===== src/rtl/rst_seq_pkg.sv =====
// Shared state encoding and default delay constants for the reset sequencer.
package rst_seq_pkg;

  typedef enum logic [2:0] {
    WAIT_LOCK = 3'd0,
    SETTLE    = 3'd1,
    CORE      = 3'd2,
    RUN       = 3'd3,
    SOFT      = 3'd4
  } seq_state_t;

  localparam int DEF_LOCK_WAIT = 64;
  localparam int DEF_STAGE_DLY = 16;
  localparam int DEF_SOFT_LEN  = 32;

  function automatic int max3(input int a, input int b, input int c);
    int m;
    m = (a > b) ? a : b;
    return (m > c) ? m : c;
  endfunction

endpackage


===== src/rtl/sync_level.sv =====
// Two-flop level synchronizer with asynchronous active-high clear to 0.
module sync_level (
  input  logic clk,
  input  logic clr,
  input  logic d,
  output logic q
);

  logic meta;

  always_ff @(posedge clk or posedge clr) begin
    if (clr) begin
      meta <= 1'b0;
      q    <= 1'b0;
    end else begin
      meta <= d;
      q    <= meta;
    end
  end

endmodule


===== src/rtl/reset_sequencer.sv =====
// Staged reset release: wait for a stable PLL lock, free the core, then the
// peripherals; supports a timed soft reset from RUN. State exposed on 'state'.
module reset_sequencer
  import rst_seq_pkg::*;
#(
  parameter int LOCK_WAIT = DEF_LOCK_WAIT,
  parameter int STAGE_DLY = DEF_STAGE_DLY,
  parameter int SOFT_LEN  = DEF_SOFT_LEN
) (
  input  logic       clk,
  input  logic       reset,
  input  logic       pll_locked,
  input  logic       soft_reset_req,
  output logic       reset_core,
  output logic       reset_periph,
  output logic       reset_done,
  output logic [2:0] state
);

  localparam int CW = $clog2(max3(LOCK_WAIT, STAGE_DLY, SOFT_LEN) + 1);
  localparam logic [CW-1:0] LW_LAST = CW'(LOCK_WAIT - 1);
  localparam logic [CW-1:0] SD_LAST = CW'(STAGE_DLY - 1);
  localparam logic [CW-1:0] SL_LAST = CW'(SOFT_LEN - 1);

  logic          lock_s;
  seq_state_t    state_q, state_n;
  logic [CW-1:0] cnt_q, cnt_n;
  logic          core_n, periph_n, done_n;

  sync_level u_lock_sync (
    .clk (clk),
    .clr (reset),
    .d   (pll_locked),
    .q   (lock_s)
  );

  always_ff @(posedge clk or posedge reset) begin
    if (reset) begin
      state_q      <= WAIT_LOCK;
      cnt_q        <= '0;
      reset_core   <= 1'b1;
      reset_periph <= 1'b1;
      reset_done   <= 1'b0;
    end else begin
      state_q      <= state_n;
      cnt_q        <= cnt_n;
      reset_core   <= core_n;
      reset_periph <= periph_n;
      reset_done   <= done_n;
    end
  end

  // Every terminal count exits the state with the counter cleared, so it never wraps.
  always_comb begin
    state_n = state_q;
    cnt_n   = cnt_q;
    case (state_q)
      WAIT_LOCK: begin
        cnt_n = '0;
        if (lock_s) state_n = SETTLE;
      end
      SETTLE: begin
        if (!lock_s) begin
          state_n = WAIT_LOCK;
          cnt_n   = '0;
        end else if (cnt_q == LW_LAST) begin
          state_n = CORE;
          cnt_n   = '0;
        end else begin
          cnt_n = cnt_q + CW'(1);
        end
      end
      CORE: begin
        if (!lock_s) begin
          state_n = WAIT_LOCK;
          cnt_n   = '0;
        end else if (cnt_q == SD_LAST) begin
          state_n = RUN;
          cnt_n   = '0;
        end else begin
          cnt_n = cnt_q + CW'(1);
        end
      end
      RUN: begin
        cnt_n = '0;
        if (!lock_s)             state_n = WAIT_LOCK;
        else if (soft_reset_req) state_n = SOFT;
      end
      SOFT: begin
        if (cnt_q == SL_LAST) begin
          state_n = WAIT_LOCK;
          cnt_n   = '0;
        end else begin
          cnt_n = cnt_q + CW'(1);
        end
      end
      default: begin
        state_n = WAIT_LOCK;
        cnt_n   = '0;
      end
    endcase
  end

  // Outputs are a pure function of the next state, which keeps the release
  // order and reset_done == !reset_periph true by construction.
  always_comb begin
    core_n   = !((state_n == CORE) || (state_n == RUN));
    periph_n = (state_n != RUN);
    done_n   = (state_n == RUN);
  end

  assign state = state_q;

endmodule


===== config.mk =====
export PLATFORM = asap7
export DESIGN_NAME = reset_sequencer
export DESIGN_NICKNAME = d
export VERILOG_FILES = /design/src/rtl/rst_seq_pkg.sv /design/src/rtl/sync_level.sv /design/src/rtl/reset_sequencer.sv
export SDC_FILE = /design/constraint.sdc
export NUM_CORES = 1
export LEC_CHECK = 0
export ABC_AREA = 1
export BUFFER_PORTS_ARGS = -buffer_cell BUFx2_ASAP7_75t_R
export CAP_MARGIN = 40
export CORE_MARGIN = 1
export CORE_UTILIZATION = 29
export CORNER = WC
export CTS_CLUSTER_DIAMETER = 15
export DETAILED_ROUTE_END_ITERATION = 10
export MAX_ROUTING_LAYER = M5
export PLACE_DENSITY = 0.58
export SETUP_SLACK_MARGIN = 50.0
export SLEW_MARGIN = 40
export SYNTH_ARGS = -nofsm -noshare
export SYNTH_HDL_FRONTEND = slang
export SYNTH_SLANG_ARGS = --single-unit

===== constraint.sdc =====
# times in ps, capacitances in fF
create_clock -name clk -period 980 [get_ports clk]
set_clock_uncertainty 10 [all_clocks]
set_input_delay 147 -clock clk [delete_from_list [all_inputs] [get_ports clk]]
set_output_delay 147 -clock clk [all_outputs]
set_load 1 [all_outputs]

==> key figures, run 1 <==
Outcome
  • Status: finished, final reports clean

Die
  • Die height: 8.752 µm
  • Num ports: 10
  • Starting Density: between 30% and 40%
  • Cell Rows: 24
  • Die X: 8.752 µm
  • Die ar.: 76.60 µm²
  • Core area: 43.39 µm²

Routing
  • DRC viols: 0
  • Vias per std cell: 4.671
  • Post-route ant nets: 0
  • Drt first pass iters: 3
  • Routed WL: between 150 and 200 µm
  • Initial detailed-routing violation count: 2
  • Total number of vias: roughly 790
  • Routed wire length per instance: roughly 1.2 µm

CTS
  • Post-cts sizing count: 0
  • Post-CTS Setup Bufs: 0
  • Clock Latency Late Sink: between 60 and 70 ps
  • Clk slew on worst S/H paths: 48 ps
  • CTS root buffer: BUFx2
  • CTS H-tree depth: 1
  • CTS buffer count: 3
  • Clock sink count: 15
  • CTS tree: done
  • Clock tree buffer depth: 2
  • Post-CTS Hold Fix Bufs: 0

Logic synthesis
  • Synth unique cells: 22
  • Yosys top cell area share: a little over two fifths
  • Synth top area cells: DFFASRHQNx1 (43%), NOR2x1 (9.9%), NAND2x1 (9.3%), AOI21x1 (7.1%), OAI21x1 (5.3%)
  • Mapped Area: 13.22 µm²
  • Ys Warns: 1
  • Post-Syn Instances: 96
  • Mean area per synthesized cell: 0.1378 µm²
  • Seq cells post-synth: 15
  • Sequential cell area fraction in the yosys report: 43.00%
  • Synth area leader: DFFASRHQNx1

STA
  • FMAX: around 2300 MHz
  • Fin crit period: 440.8 ps
  • Fin crit share: 44.98%
  • Max Slew Vio Count: 0
  • RSZ-0062 raised after global routing: false
  • Hold WS: 58.08 ps
  • Worst slew pin tran: approximately 150 ps
  • Fin Setup TNS: 0 ps
  • Setup violators final: 0
  • Worst slew margin: between 50 and 60%
  • Final hold violation count: 0

Power and ir drop
  • Pleak: 146.0 nW
  • Max IR drop VDD: 263.2 µV
  • Pwr Density: 1396 mW/mm²

Global routing
  • Gr usage total: 4.635%
  • Remaining Overflow, GRT: 0
  • First-pass GRT wire length: 346 µm
  • Number of global-route vias before repair: 791
  • Largest net degree at the start of global routing: 16

Worst setup path
  • CP max stage cell: DFFASRHQNx1
  • Crit Path Category: register to output pin
  • WP data arrival: about 280 ps
  • CP Buf/Inv Count: 2
  • CP required: just over 800 ps
  • CP Launch Type: register
  • Largest delay share family, worst path: flip-flops
  • CP max stage delay: 153 ps
  • CP endpoint kind: output pin
  • Crit path max fanout: 6
  • Cell Chain, Critical Path: INVx5 -> BUFx2

Layout
  • Share of cells above drive strength 1: 25.41%
  • Register area: 5.686 µm²
  • Multi-input logic area: 6.415 µm²
  • Syn-to-layout area delta: 21.50%
  • Final core occ: a little under two fifths
  • Fill count: between 200 and 250
  • Final-stage net count: 127
  • Diode count: 0

Flow run
  • Maximum Capacitance Violations: 0

Place
  • Placer Congestion: between 0.5 and 0.6
  • IO buf count: 9
  • Final HPWL DP: 167.9 µm

Min path
  • Hold Path Class: register to register
-- path summary, 6_finish.rpt --
path | startpoint | end | slack [ps] | cells after the start
worst max-delay path | state[0]$_DFF_PP0_ | state[0] | 539 | 2
worst min-delay path | u_lock_sync.meta$_DFF_PP0_ | u_lock_sync.q$_DFF_PP0_ | 58 | 1
worst max register to register | state[0]$_DFF_PP0_ | cnt_q[6]$_DFF_PP0_ | 594 | 6
worst min register to register | u_lock_sync.meta$_DFF_PP0_ | u_lock_sync.q$_DFF_PP0_ | 58 | 1
max in group asynchronous | reset | reset_periph$_DFF_PP1_ | 814 | 2
min in group asynchronous | reset | reset_done$_DFF_PP0_ | 83 | 2
-- metrics by stage --
step / setup WS (ps) / cells / power, W / area, µm²
2_1_floorplan: 628.0 / 110 / 0.00001441 / 13.84
3_3_place_gp: 597.0 / 166 / 0.00001482 / 15.75
3_5_place_dp: 596.0 / 166 / 0.00001485 / 15.76
4_1_cts: 537.0 / 170 / 0.00002273 / 16.07
5_1_grt: 528.5 / 170 / 0.00002335 / 16.07
6_report: 539.2 / 170 / 0.00002243 / 16.07
-- placed cells by master (no fill, tap or decap) --
cell,n
AND2x2,4
AND3x1,1
AND4x2,1
AO21x1,1
AOI211x1,1
AOI21x1,8
BUFx2,12
DFFASRHQNx1,15
INVx1,12
INVx2,4
INVx4,2
INVx5,1
NAND2x1,14
NAND2x2,1
NAND3x1,2
NOR2x1,15
NOR2x2,3
NOR3x1,1
OA21x2,2
OAI21x1,6
TIEHIx1,15
XOR2x2,1
-- cell usage after synthesis --
cell type / number
NAND2x2: 1
DFFASRHQNx1: 15
INVx1: 13
INVx5: 1
AND2x2: 4
INVx2: 3
OA21x2: 2
NOR3x1: 1
NOR2x2: 3
AND3x1: 1
BUFx6f: 1
NAND3x1: 2
XOR2x2: 1
NAND2x1: 14
TIEHIx1: 1
AOI211x1: 1
NOR2x1: 15
AO21x1: 1
OAI21x1: 6
AOI21x1: 8
AND4x2: 1
INVx4: 1
-- layout make-up --
cell class / count / share of cell area, %
Clock buffer: 3 / 1.361
Clock inverter: 1 / 0.5445
Inverter: 18 / 5.898
Multi-Input combinational cell: 61 / 39.93
Sequential cell: 15 / 35.39
Tap cell: 48 / 8.711
Tie cell: 15 / 4.083
Timing Repair Buffer: 9 / 4.083
-- worst register-to-register path: stages, from the launching register on --
cell	delay [ps]
DFFASRHQNx1	153
INVx5	27
NOR2x1	29
OAI21x1	21
NAND2x1	59
OAI21x1	35
AOI21x1	23
-- report_power, final --
part           switching, W  internal (W)  leakage [nW]
combinational    0.00000270    0.00000135           110
sequential      0.000000777    0.00000953          31.8
clock            0.00000505    0.00000288          4.24
-- routing by layer --
metal | vias up | track usage [%] | routed length [µm]
M1 | 329 | - | -
M2 | 433 | 8.004 | 83
M3 | 25 | 6.882 | 97
M4 | 7 | 1.019 | 10
M5 | 0 | 1.459 | 5
M6 | 0 | - | 0
M7 | - | - | 0
-- flip-flops by register name, summed over array words and instances (netlist names) --
name and count:
cnt_q 7, state 3, reset_core 1, reset_done 1, reset_periph 1, u_lock_sync.meta 1
u_lock_sync.q 1
-- logic make-up (layout without fill, tap and decap cells) --
kind of cell              Yosys count  count (layout)  synth area share [%]
DFF                                15              15                 43.00
AOI/OAI and AO/OA                  18              18                 15.88
other                               1              15                0.3308
xor gates and xnor gates            1               1                 1.213
and+or+nand+nor                    42              42                 31.42
buffers and inverters              19              31                 8.159
No activity file was read; power rests on OpenSTA's default activity.
==> run 2, diff against run 1 <==
clock period = 415 ps   (was 980 ps; I/O delays follow)
==> key figures, run 2 (same netlist as run 1, synthesis figures left out) <==
Outcome
  • Status: finished, final reports clean

Worst setup path
  • CP endpoint kind: register
  • CP Launch Type: register
  • CP max stage delay: 100 ps
  • CP required: roughly 440 ps
  • CP max stage cell: DFFASRHQNx1
  • Cell depth of the worst flop-to-flop path: 8
  • Worst r2r dst: reset_done$_DFF_PP0_
  • Cell Chain, Critical Path: BUFx3 -> AND2x2 -> NAND2x1 -> INVx2 -> OAI21x1 -> NAND2x1 -> INVx2 -> AOI21x1
  • WP data arrival: 379 ps
  • Worst r2r src: state[2]$_DFF_PP0_
  • R2R Setup Slk: 63 ps
  • Crit Path Category: register to register
  • Crit path max fanout: 3

Routing
  • Routed WL: roughly 210 µm
  • DRC viols: 0
  • Drt first pass iters: 1
  • Total number of vias: 871
  • Routed wire length per instance: 1.151 µm
  • Post-route ant nets: 0
  • Initial detailed-routing violation count: 0
  • Vias per std cell: 4.683

Die
  • Cell Rows: 24
  • Die X: 8.752 µm
  • Core area: approximately 43 µm²
  • Starting Density: 30.48%
  • Die height: 8.752 µm
  • Num ports: 10
  • Die ar.: 76.60 µm²

Min path
  • Hold Path Class: input pin to async pin

Layout
  • Diode count: 0
  • Syn-to-layout area delta: 32.42%
  • Max FFs per register: 7
  • Biggest register: cnt_q
  • Commonest cells after routing, fill and taps aside: BUFx2 (26), DFFASRHQNx1 (15), TIEHIx1 (15)
  • Share of cells above drive strength 1: 35.51%
  • Commonest non-fill, non-tap cell in the layout: BUFx2
  • Final-stage net count: ~140
  • Final core occ: 40.36%

Power and ir drop
  • Pleak: ~180 nW
  • Pwr Density: 3499 mW/mm²
  • Max IR drop VDD: 1055 µV

STA
  • Max Slew Vio Count: 0
  • Worst slew pin tran: 128.3 ps
  • Fin crit share: 84.83%
  • Setup violators final: 0
  • Fin Setup TNS: 0 ps
  • RSZ-0062 raised after global routing: true
  • FMAX: 2840 MHz
  • Worst slew margin: ~60%
  • Fin crit period: 352.1 ps
  • Final hold violation count: 0

Global routing
  • First-pass GRT wire length: 368 µm
  • Gr usage total: 4.946%
  • Remaining Overflow, GRT: 0
  • Largest net degree at the start of global routing: 10
  • Number of global-route vias before repair: around 840

Place
  • Placer Congestion: 0.5358
  • IO buf count: 9
  • Final HPWL DP: between 150 and 200 µm

Flow run
  • Maximum Capacitance Violations: 0

CTS
  • CTS buffer count: 3
  • Clock sink count: 15
  • CTS tree: done
  • Clk slew on worst S/H paths: 45 ps
  • CTS root buffer: BUFx2
  • CTS H-tree depth: 1
  • Clock Latency Late Sink: 65 ps
  • Clock tree buffer depth: 2
## run 2: report_power, final
group	internal (W)	switching, W	total (W)
Clock	0.0000137	0.0000111	0.0000248
Sequential	0.0000225	0.000000676	0.0000232
Combinational	0.00000489	0.00000822	0.0000133
## run 2: how the worst max path moves through the flow
stage	from	to	slack, ps
2_1_floorplan	state[2]$_DFF_PP0_	reset_periph$_DFF_PP1_	63
3_3_place_gp	state[0]$_DFF_PP0_	reset_periph$_DFF_PP1_	35
3_5_place_dp	state[2]$_DFF_PP0_	reset_periph$_DFF_PP1_	37
4_1_cts	cnt_q[1]$_DFF_PP0_	cnt_q[6]$_DFF_PP0_	51
5_1_grt	state[1]$_DFF_PP0_	cnt_q[5]$_DFF_PP0_	47
6_report	state[2]$_DFF_PP0_	reset_done$_DFF_PP0_	63
## run 2: layout make-up
cell class / count / area, µm²
Clock buffer: 4 / 0.4228
Fill cell: 222 / 25.88
Inverter: 18 / 0.9623
Multi-Input combinational cell: 61 / 6.474
Sequential cell: 15 / 5.686
Tap cell: 48 / 1.400
Tie cell: 15 / 0.6561
Timing Repair Buffer: 25 / 1.910
## run 2: critical path: cells and delay by family (launching register included)
kind,cells,cell delay [ps]
flops,1,100
simple gates,3,90
buf+inv,3,81
compound gates,2,43
## run 2: metrics by stage
| stage | cells | instance area (µm²) | hold WS, ps | worst slack, ps | power, W |
|---|---|---|---|---|---|
| 2_1_floorplan | 110 | 13.84 | 33.39 | 63.00 | 0.00003384 |
| 3_3_place_gp | 168 | 15.89 | 58.58 | 35.13 | 0.00003540 |
| 3_5_place_dp | 168 | 15.89 | 59.15 | 36.90 | 0.00003534 |
| 4_1_cts | 181 | 17.06 | 5.949 | 51.21 | 0.00006103 |
| 5_1_grt | 186 | 17.51 | 4.064 | 47.18 | 0.00006368 |
| 6_report | 186 | 17.51 | 5.856 | 62.94 | 0.00006126 |
## run 2: layer usage
metal / vias to the layer above / global-route usage [%] / routed length (µm)
M7: - / - / 0
M1: 361 / - / -
M6: 0 / - / 0
M2: 469 / 8.075 / 90
M4: 8 / 1.501 / 12
M3: 33 / 7.711 / 106
M5: 0 / 1.178 / 4
## run 2: repair_timing
item,4_1_cts,5_1_grt
hold buffers,1,0
gates resized for setup,0,3
pin swaps,1,3
endpoints found under the setup margin,4,5
hold endpoints to repair,1,0
setup buffers,8,5
gates cloned,0,0
==> run 3, diff against run 2 <==
ABC_AREA = 0   (was 1)
PLACE_DENSITY = 0.6   (was 0.58)
clock period = 295 ps   (was 415 ps; I/O delays follow)
==> key figures, run 3 <==
Layout
  • Biggest register: cnt_q
  • Fill count: between 150 and 200
  • Layout Cells excl Fill: 180
  • Final-stage net count: 139
  • Syn-to-layout area delta: 47.24%
  • Max FFs per register: 7
  • Post-route cell area: 17.13 µm²
  • Diode count: 0
  • Commonest cells after routing, fill and taps aside: BUFx2 (26), DFFASRHQNx1 (15), TIEHIx1 (15)
  • Commonest non-fill, non-tap cell in the layout: BUFx2
  • Share of cells above drive strength 1: 49.25%

Place
  • Worst slack at placement: -43.91 ps
  • Final HPWL DP: around 170 µm
  • IO buf count: 9
  • DP Area: about 15 µm²
  • Cells after DPL: 165
  • Placer Congestion: 0.5216

STA
  • FMAX: 2932 MHz
  • Fin crit period: about 340 ps
  • Final worst-path setup slack: -46.03 ps
  • RSZ-0062 raised after global routing: true
  • Max Slew Vio Count: 0
  • Fin crit share: 115.6%
  • Worst slew pin tran: 111.2 ps
  • Worst slew margin: 65.26%
  • Setup violators final: 16
  • Hold WS: 5.560 ps
  • Final hold violation count: 0

Global routing
  • First-pass GRT wire length: 369 µm
  • Largest net degree at the start of global routing: 10
  • Remaining Overflow, GRT: 0
  • Number of global-route vias before repair: 869
  • Gr usage total: ~5.6%

Power and ir drop
  • Comb pwr share: 21.2%
  • Sequential share of power: 38.5%
  • Pwr Density: between 5000 and 6000 mW/mm²
  • Pleak: roughly 210 nW
  • NetSw: around 0.000025 W
  • Sw Ratio: 28.97%
  • Internal power: 0.00006091 W
  • Power consumption: between 0.00008 and 0.00009 W
  • Clock power share: 40.3%
  • Max IR drop VDD: 1327 µV

Worst setup path
  • CP Launch Type: register
  • CP required: 323 ps
  • Crit Path Category: register to register
  • WP data arrival: 369 ps
  • CP endpoint kind: register
  • Crit path max fanout: 4

Die
  • Die height: between 8 and 9 µm
  • Die X: 8.334 µm
  • Cell Rows: 23
  • Core area: 38.90 µm²
  • Num ports: 10
  • Starting Density: approximately 30%
  • Die ar.: 69.46 µm²

Logic synthesis
  • Synth unique cells: 28
  • Synth top area cells: DFFASRHQNx1 (49%), OR3x1 (4.5%), XOR2x2 (4.1%), AND2x2 (3.8%), AND3x1 (3.8%)
  • Mapped Area: approximately 12 µm²
  • Top FF cell, synth: DFFASRHQNx1
  • Seq cells post-synth: 15
  • Yosys top cell area share: 48.87%
  • Post-synth top cells: DFFASRHQNx1 (15), INVx1 (10), OR3x1 (6)
  • Most numerous cell in the Yosys netlist: DFFASRHQNx1
  • Synth area leader: DFFASRHQNx1
  • Post-Syn Instances: 80
  • Fraction of registers with async set/reset: 100.0%
  • Sequential cell area fraction in the yosys report: slightly below 50%
  • Ys Warns: 1
  • Mean area per synthesized cell: 0.1454 µm²

Routing
  • Drt first pass iters: 2
  • Post-route ant nets: 0
  • Total number of vias: 899
  • DRC viols: 0
  • Routed WL: 214 µm
  • Routed wire length per instance: 1.189 µm
  • Initial detailed-routing violation count: 10
  • Vias per std cell: ~5.0

Outcome
  • Failing checks: negative setup slack
  • Status: finished, violations left

CTS
  • Clock sink count: 15
  • CTS tree: done
  • Clock tree buffer depth: 2
  • Clk slew on worst S/H paths: 44 ps
  • CTS root buffer: BUFx2
  • CTS H-tree depth: 1
  • CTS buffer count: 3
  • Clock Latency Late Sink: 64 ps

Min path
  • Hold Path Class: input pin to register

Flow run
  • Maximum Capacitance Violations: 0
==> run 3: changes by cell type after synthesis, sizes merged, moves of 2 or more <==
cell and delta:
BUF +4, NAND2 -10, OAI21 -3, OR3 +6, NOR2 -14, AOI21 -8
NAND3 -2, INV -6, OA211 +2, AND3 +4, XOR2 +2
==> run 3: final timing paths <==
kind / from / endpoint / slack [ps] / cells past startpoint
setup / recovery: state[1]$_DFF_PP0_ / state[0]$_DFF_PP0_ / -46 / 4
hold / removal: soft_reset_req / reset_periph$_DFF_PP1_ / 6 / 3
setup reg to reg: state[1]$_DFF_PP0_ / state[0]$_DFF_PP0_ / -46 / 4
hold reg to reg: u_lock_sync.meta$_DFF_PP0_ / u_lock_sync.q$_DFF_PP0_ / 61 / 1
max in group asynchronous: reset / cnt_q[6]$_DFF_PP0_ / 159 / 4
min in group asynchronous: reset / u_lock_sync.meta$_DFF_PP0_ / 12 / 3
==> run 3: what timing repair did <==
action                     4_1_cts  5_1_grt
pin swaps                       13        5
setup buffers                    6        2
hold endpoints to repair         7        0
gates resized for setup         19        2
hold buffers                     3        0
setup endpoints to repair       19       19
==> run 3: cell type report <==
cell class	instances	area [µm²]	share of cell area, %
Sequential cell	15	5.686	33.19
Inverter	12	0.5540	3.234
Tie cell	15	0.6561	3.830
Multi-Input combinational cell	47	4.928	28.77
Tap cell	46	1.341	7.830
Timing Repair Buffer	41	3.543	20.68
Clock buffer	4	0.4228	2.468
==> run 3: layer usage <==
metal  global-route usage, %  vias to the layer above  wire length (µm)
M7                         -                        -                 0
M6                         -                        0                 0
M5                     1.652                        0                 5
M4                     1.573                        8                14
M3                     9.142                       38               113
M2                     8.617                      494                81
M1                         -                      359                 -
==> run 3: power by group through the flow <==
stage,combinational [W],sequential [W],clock [W]
after global routing,0.0000191,0.0000332,0.0000365
after floorplan,0.00000809,0.0000346,0
after global placement,0.0000132,0.0000340,0
after CTS,0.0000175,0.0000331,0.0000349
final,0.0000182,0.0000331,0.0000347
after detailed placement,0.0000134,0.0000341,0
==> run 3: logic make-up (layout without fill, tap and decap cells) <==
| logic type | Yosys count | in the layout | share of synthesized area [%] |
|---|---|---|---|
| simple gates | 31 | 31 | 24.44 |
| buf+inv | 17 | 57 | 8.647 |
| flops | 15 | 15 | 48.87 |
| compound gates | 12 | 12 | 12.16 |
| xor+xnor | 4 | 4 | 5.514 |
| other cells | 1 | 15 | 0.3759 |
==> run 3: metrics by stage <==
| step | TNS (ps) | util [%] |
|---|---|---|
| floorplan | -740.6 | - |
| global placement | -405.6 | 39.51 |
| detailed placement | -437.1 | 39.51 |
| CTS | -502.9 | 43.55 |
| global route | -631.9 | 44.04 |
| finish | -510.3 | 44.04 |
==> run 3: worst max-delay path, stage by stage (launching register included) <==
cell and delay, ps:
DFFASRHQNx1 119, INVx2 25, AND4x2 63, AND5x1 65, AO221x1 32
